### config.mk
export PLATFORM = asap7
export DESIGN_NAME = poly_wave_oscillator
export DESIGN_NICKNAME = d
export VERILOG_FILES = /design/src/rtl/osc_pkg.sv /design/src/rtl/wave_shaper.sv /design/src/rtl/poly_wave_oscillator.sv
export SDC_FILE = /design/constraint.sdc
export NUM_CORES = 2
export LEC_CHECK = 0
export BUFFER_PORTS_ARGS = -buffer_cell BUFx3_ASAP7_75t_R
export CAP_MARGIN = 0
export CORE_MARGIN = 1
export CORE_UTILIZATION = 41
export CORNER = TC
export DETAILED_ROUTE_END_ITERATION = 16
export PLACE_DENSITY = 0.67
export SLEW_MARGIN = 20
export SYNTH_ARGS = -nofsm -noshare
export SYNTH_HDL_FRONTEND = slang
export SYNTH_SLANG_ARGS = --single-unit
export TNS_END_PERCENT = 10
### constraint.sdc
# times in ps, capacitances in fF
create_clock -name clk_in -period 620 [get_ports clk_in]
set_input_delay 31 -clock clk_in [delete_from_list [all_inputs] [get_ports clk_in]]
set_output_delay 31 -clock clk_in [all_outputs]
set_load 1 [all_outputs]
### src/rtl/osc_pkg.sv
// -----------------------------------------------------------------------------
// osc_pkg
// Shared types for the poly_wave_oscillator bank.
//   wave_mode_t : per-voice waveform selector (encoding matches cfg_mode_in)
//   osc_state_t : sweep sequencer state
//   voice_w()   : voice index width, never less than 1 bit
// -----------------------------------------------------------------------------
package osc_pkg;

  typedef enum logic [1:0] {
    WAVE_TRI    = 2'd0,
    WAVE_SAW    = 2'd1,
    WAVE_PULSE  = 2'd2,
    WAVE_SILENT = 2'd3
  } wave_mode_t;

  typedef enum logic {
    IDLE = 1'b0,
    RUN  = 1'b1
  } osc_state_t;

  function automatic int voice_w(input int n);
    return (n <= 1) ? 1 : $clog2(n);
  endfunction

endpackage

### src/rtl/wave_shaper.sv
// -----------------------------------------------------------------------------
// wave_shaper
// Purely combinational phase-to-amplitude converter. With H = 2^(PHASE_W-1):
//   triangle : rising half 2p - H, falling half (H-1) - 2(p-H)
//   saw      : p - H (MSB inverted)
//   pulse    : H-1 while p < pw, else -H (pw = 0 gives constant -H)
//   silent   : 0
// Ports:
//   i_phase  [PHASE_W] current phase of the voice
//   i_mode   [2]       waveform selector
//   i_pw     [PHASE_W] pulse-width threshold
//   o_sample [PHASE_W] signed full-width sample
// -----------------------------------------------------------------------------
module wave_shaper
  import osc_pkg::*;
#(
  parameter int PHASE_W = 32
) (
  input  logic [PHASE_W-1:0]        i_phase,
  input  wave_mode_t                i_mode,
  input  logic [PHASE_W-1:0]        i_pw,
  output logic signed [PHASE_W-1:0] o_sample
);

  localparam logic [PHASE_W-1:0] HALF = {1'b1, {(PHASE_W-1){1'b0}}};

  // Doubled phase with the MSB dropped: the position within either
  // triangle half, scaled to the full range.
  logic [PHASE_W-1:0] w_dbl;
  assign w_dbl = {i_phase[PHASE_W-2:0], 1'b0};

  always_comb begin
    o_sample = '0;
    case (i_mode)
      WAVE_TRI:    o_sample = i_phase[PHASE_W-1] ? ((HALF - 1'b1) - w_dbl)
                                                 : (w_dbl - HALF);
      WAVE_SAW:    o_sample = {~i_phase[PHASE_W-1], i_phase[PHASE_W-2:0]};
      WAVE_PULSE:  o_sample = (i_phase < i_pw) ? (HALF - 1'b1) : HALF;
      WAVE_SILENT: o_sample = '0;
      default:     o_sample = '0;
    endcase
  end

endmodule

### src/rtl/poly_wave_oscillator.sv
// -----------------------------------------------------------------------------
// poly_wave_oscillator
// Time-multiplexed bank of NUM_VOICES phase accumulators. A step_in tick
// starts a sweep that emits one tagged sample per voice on consecutive cycles
// (voice 0 first, the cycle after the tick).
//
// Build option: define POLY_OSC_WRAP_FLAG_EN to add amp_wrap_out, a flag that
// marks samples whose phase update carried out of PHASE_W bits.
//
// Ports:
//   clk_in, rst_in      clock, synchronous active-high reset
//   step_in             sample tick, ignored (and flagged) while busy
//   cfg_*_in            per-voice config write (incr, mode, pw, phase reset)
//   amp_out             signed sample, top OUT_W bits of the waveform
//   amp_voice_out       voice index of amp_out
//   amp_valid_out       amp_out/amp_voice_out valid
//   busy_out            sweep in progress
//   step_missed_out     one-cycle pulse for a step_in that arrived while busy
//   amp_wrap_out        (optional) phase carry for this sample
//
// Output stream: amp_valid_out is a pure one-cycle qualifier with no ready;
// the consumer must take every sample in the cycle it is valid.
// -----------------------------------------------------------------------------
module poly_wave_oscillator
  import osc_pkg::*;
#(
  parameter int NUM_VOICES = 8,
  parameter int PHASE_W    = 32,
  parameter int OUT_W      = 24,
  localparam int VOICE_W   = voice_w(NUM_VOICES)
) (
  input  logic               clk_in,
  input  logic               rst_in,
  input  logic               step_in,
  input  logic               cfg_we_in,
  input  logic [VOICE_W-1:0] cfg_voice_in,
  input  logic [PHASE_W-1:0] cfg_incr_in,
  input  logic [1:0]         cfg_mode_in,
  input  logic [PHASE_W-1:0] cfg_pw_in,
  input  logic               cfg_phase_rst_in,
  output logic [OUT_W-1:0]   amp_out,
  output logic [VOICE_W-1:0] amp_voice_out,
  output logic               amp_valid_out,
  output logic               busy_out,
  output logic               step_missed_out
`ifdef POLY_OSC_WRAP_FLAG_EN
  ,
  output logic               amp_wrap_out
`endif
);

  // Per-voice state
  logic [PHASE_W-1:0] r_phase [NUM_VOICES];
  logic [PHASE_W-1:0] r_incr  [NUM_VOICES];
  logic [PHASE_W-1:0] r_pw    [NUM_VOICES];
  wave_mode_t         r_mode  [NUM_VOICES];

  // Sequencer. RUN means a sample is on amp_out this cycle and r_voice is
  // its voice; the voice processed at the next edge is r_voice + 1.
  osc_state_t         r_state;
  logic [VOICE_W-1:0] r_voice;
  logic [OUT_W-1:0]   r_amp;
  logic               r_missed;

  logic               w_last;
  logic               w_proc;
  logic [VOICE_W-1:0] w_v;
  logic               w_cfg_ok;
  logic               w_rst_hit;
  logic [PHASE_W-1:0] w_next;
  logic signed [PHASE_W-1:0] w_sample;

  assign w_last = (r_voice == VOICE_W'(NUM_VOICES - 1));
  // Accepting a tick processes voice 0 at the same edge, so the first
  // sample is registered one cycle after step_in.
  assign w_proc = (r_state == IDLE) ? step_in : !w_last;
  assign w_v    = (r_state == IDLE) ? '0 : (r_voice + 1'b1);

  // Guards writes to non-existent voices when NUM_VOICES is not a power of 2.
  assign w_cfg_ok  = ({1'b0, cfg_voice_in} < (VOICE_W + 1)'(NUM_VOICES));
  assign w_rst_hit = cfg_we_in && w_cfg_ok && cfg_phase_rst_in && (cfg_voice_in == w_v);
  assign w_next    = r_phase[w_v] + r_incr[w_v];

  wave_shaper #(
    .PHASE_W (PHASE_W)
  ) u_wave_shaper (
    .i_phase  (r_phase[w_v]),
    .i_mode   (r_mode[w_v]),
    .i_pw     (r_pw[w_v]),
    .o_sample (w_sample)
  );

  generate
    if (OUT_W < PHASE_W) begin : g_trunc
      logic w_unused_lsb;
      assign w_unused_lsb = ^w_sample[PHASE_W-OUT_W-1:0];
    end
  endgenerate

`ifdef POLY_OSC_WRAP_FLAG_EN
  logic r_wrap;
  // Unsigned add overflowed exactly when the sum is below an operand.
  logic w_carry;
  assign w_carry = (w_next < r_phase[w_v]);
`endif

  // Sequencer and registered outputs
  always_ff @(posedge clk_in) begin
    if (rst_in) begin
      r_state  <= IDLE;
      r_voice  <= '0;
      r_amp    <= '0;
      r_missed <= 1'b0;
`ifdef POLY_OSC_WRAP_FLAG_EN
      r_wrap   <= 1'b0;
`endif
    end else begin
      r_missed <= (r_state == RUN) && step_in;
      if (w_proc) begin
        r_state <= RUN;
        r_voice <= w_v;
        r_amp   <= w_sample[PHASE_W-1 -: OUT_W];
`ifdef POLY_OSC_WRAP_FLAG_EN
        r_wrap  <= w_carry && !w_rst_hit;
`endif
      end else begin
        r_state <= IDLE;
      end
    end
  end

  // Phase accumulation and config storage. A phase reset written in the
  // same cycle is assigned last so it overrides the accumulation.
  always_ff @(posedge clk_in) begin
    if (rst_in) begin
      for (int i = 0; i < NUM_VOICES; i++) begin
        r_phase[i] <= '0;
        r_incr[i]  <= '0;
        r_pw[i]    <= '0;
        r_mode[i]  <= WAVE_SILENT;
      end
    end else begin
      if (w_proc) r_phase[w_v] <= w_next;
      if (cfg_we_in && w_cfg_ok) begin
        r_incr[cfg_voice_in] <= cfg_incr_in;
        r_pw[cfg_voice_in]   <= cfg_pw_in;
        r_mode[cfg_voice_in] <= wave_mode_t'(cfg_mode_in);
        if (cfg_phase_rst_in) r_phase[cfg_voice_in] <= '0;
      end
    end
  end

  assign amp_out         = r_amp;
  assign amp_voice_out   = r_voice;
  assign amp_valid_out   = (r_state == RUN);
  assign busy_out        = (r_state == RUN);
  assign step_missed_out = r_missed;
`ifdef POLY_OSC_WRAP_FLAG_EN
  assign amp_wrap_out    = r_wrap;
`endif

  // w_rst_hit only feeds the wrap flag; keep it referenced in the base build.
`ifndef POLY_OSC_WRAP_FLAG_EN
  logic w_unused_rst_hit;
  assign w_unused_rst_hit = w_rst_hit;
`endif

endmodule

==> run metrics <==
result of the run finished, violations left; failing checks negative setup slack; worst path cell trace BUFx3 > INVx3 > BUFx24 > BUFx6f > OR3x1 > AO21x1 > AND4x1 > OR2x2 > MAJx2 > MAJx2 > AO21x1 > OA211x2 > NAND2x1 > NOR3x1 > OR3x2 > OA211x2; Net Sw Frac a little over a quarter; distinct cell type count of the synthesized netlist 53; worst clock skew around 18 ps; GP Congestion slightly above 0.6; number of vias per cell 9.05; number of clock sinks seen by CTS 813; GR Util All Layers a little under an eighth; CTS buffer count 46; die height ~40 um; Final Cycle Share 106%; dominant cell type by area after synthesis DFFHQNx1; total leakage power 719 nW; number of warnings printed during yosys synthesis 1; commonest cells in the synthesized netlist DFFHQNx1, OA21x2, OAI21x1; Least-Margin Pin Slew ~310 ps; slack of the critical path -38.6 ps; Comb pwr share 15.3%; overflow left after global routing 0; share of total power in sequential cells 48.5%; combined area of all synthesized cells about 630 um2; category of the worst setup path capture point flip-flop; Power per Cell Area about 5000 mW/mm2; Ports ~100; number of instances in the synthesized netlist around 4700; power share of the clock group a little over a third; minimum period implied by the final worst setup slack roughly 660 ps; share of synthesized area occupied by flip-flops and latches 37.7%; main flop type after synthesis DFFHQNx1; worst slew slack as a fraction of its limit ~2.5%; number of max-slew violations in the final report 0; maximum achievable frequency 1520 MHz; detailed-route DRC error count 0; final hold vios 0; die width between 40 and 50 um; DR iter-0 viols about 1000; row count approximately 140; Total Routed Length roughly 18000 um; Antenna Diode Count 0; total of flip-flops plus latches after synthesis 813; P_sw between 0.9 and 1 mW; pin count of the biggest net entering global routing approximately 170; Final Setup Violations 50; setup repair after global routing missed its margin true; CTS tree built; most frequent cell after synthesis DFFHQNx1; post-route core utilization between 40% and 50%; worst hold slack around 8 ps; fraction of registers with async set/reset 0%; Post-DRT Antenna Nets 0; largest driver fanout on the critical path between 100 and 150; detailed-placement wirelength estimate around 11000 um; CP Data Required Time just over 700 ps; Cell Int Power around 2.5 mW; number of global-route vias before repair ~40000; post-synthesis area per instance about 0.14 um2; H-tree depth 2; Setup Slack @ Placement 3.70 ps; detailed-routing iteration count for the pre-antenna-repair pass 4; cell at the root of the clock tree BUFx8; routed length per instance about 3.3 um; synthesized netlist net count about 4700; share of the synthesized area in the top cell type 37.7%; total buffers and inverters traversed by the critical path 4; Max-cap violations 0; clock transition at the register clock pins on the worst setup and hold paths after CTS approximately 21 ps; net count of the finished layout ~5000; initial core utilization roughly two fifths; delay of the slowest cell on the worst path 70 ps; wire length of the first global-routing pass between 20000 and 30000 um; largest cells by area after synthesis DFFHQNx1, OAI21x1, OA21x2; type of the setup path with the least slack flip-flop to flip-flop; proportion of layout cells with a drive suffix above 1 around two fifths; area growth from synthesis to layout 9.14%; CP arrival roughly 760 ps; category of cells accounting for the largest share of critical-path delay simple AND/OR/NAND/NOR gates; vias approximately 48000; largest voltage drop on the vdd net between 2 and 2.5 mV; clock buffer depth 3; area of the placeable core 0.00152 mm2; Die Area between 0.0015 and 0.002 mm2; count of port buffers added during placement 103; kind of start point of the critical path flip-flop; Min-Delay Path Class primary input to flip-flop; Crit-path slowest cell DFFHQNx3; clock latency on the worst-skew pair between 100 and 150 ps
[logic make-up after synthesis]
logic type	synth area share [%]
compound gates	35.7
xor+xnor	2.71
fa+ha+maj	0.826
buf+inv	6.60
flops	37.7
simple gates	16.4
[power groups by stage]
stage | Clock, mW | Combinational [mW] | Sequential [mW]
2_1_floorplan | 0 | 0.367 | 1.71
3_3_place_gp | 0 | 0.470 | 1.72
3_5_place_dp | 0 | 0.471 | 1.72
4_1_cts | 1.24 | 0.506 | 1.66
5_1_grt | 1.29 | 0.540 | 1.66
6_report | 1.24 | 0.524 | 1.66
[per-stage QoR]
step                power [mW]  setup TNS [ps]  std cells  cell area, um2
floorplan                 2.08               0       4654             628
global placement          2.19               0       4848             634
detailed placement        2.19               0       4849             634
CTS                       3.41               0       5263             679
global route              3.48            -764       5299             686
finish                    3.43            -950       5299             686
[layout by cell type (no fill, tap or decap), drive strengths merged, types with 3 or more instances in the layout]
| master | synthesis | routed |
|---|---|---|
| AOI221 | 24 | 24 |
| OAI22 | 67 | 67 |
| OR3 | 501 | 502 |
| XOR2 | 38 | 38 |
| AOI22 | 7 | 7 |
| CKINVDC | 0 | 4 |
| INV | 123 | 130 |
| NAND3 | 3 | 3 |
| AOI21 | 99 | 99 |
| AO211 | 7 | 7 |
| AO32 | 5 | 5 |
| XNOR2 | 68 | 68 |
| OA21 | 632 | 632 |
| OA31 | 9 | 9 |
| OR2 | 61 | 61 |
| OA22 | 143 | 143 |
| OR4 | 81 | 81 |
| AND4 | 62 | 62 |
| DFFHQN | 813 | 813 |
| OAI21 | 589 | 589 |
| OA222 | 15 | 15 |
| MAJ | 38 | 38 |
| NAND2 | 177 | 178 |
| AO22 | 19 | 19 |
| OA211 | 91 | 91 |
| OR5 | 3 | 3 |
| AND3 | 62 | 62 |
| AND2 | 81 | 82 |
| NOR2 | 105 | 105 |
| AO21 | 239 | 239 |
| BUF | 471 | 741 |
| NOR3 | 4 | 4 |
| AO221 | 9 | 9 |
[registers in the layout (all words and copies together) (netlist names)]
signal	cells
step_missed_out	1
r_pw	256
amp_voice_out	3
amp_out	24
r_mode	16
r_phase	256
r_incr	256
amp_valid_out	1
[worst paths after layout]
kind	slack [ps]	to	start	depth (start not counted)
max	-39	r_phase[6][31]	amp_voice_out[0]	16
min	8	r_incr[4][3]	cfg_we_in	5
max reg2reg	-39	r_phase[6][31]	amp_voice_out[0]	16
min reg2reg	53	r_phase[0][20]	r_phase[0][20]	1
[what timing repair did]
item / 4_1_cts / 5_1_grt
setup endpoints to repair: 16 / 184
pin swaps: 6 / 38
setup buffers: 3 / 28
resized for setup: 3 / 47
gates cloned: 2 / 4
hold endpoints to repair: 559 / 2
hold buffers: 325 / 1
[worst register-to-register path, delay by kind of cell, from the launching register on]
kind            cells  stage delay (ps)
compound gates      4              122
buf+inv             4              192
simple gates        6              197
fa+ha+maj           2               65
flops               1               70
[cell type report]
class	instances	area [um2]
sequential	813	237
inverter	123	5.57
timing repair buffer	668	60.5
fill	7200	834
clock inverter	11	2.46
clock buffer	73	18.7
multi-input combinational	3250	351
tap	361	10.5
[per-layer routing]
metal | wire, um | part of all wire (%) | vias up | global-route usage [%]
M4 | 2180 | 12 | 286 | 3.61
M2 | 6520 | 37 | 27200 | 28.4
M7 | 3 | 0.017 | - | 0
M3 | 8540 | 48 | 3229 | 24.3
M5 | 375 | 2.1 | 16 | 1.84
M1 | - | - | 17200 | -
M6 | 19 | 0.11 | 2 | 0
No activity file was read; power rests on OpenSTA's default activity.
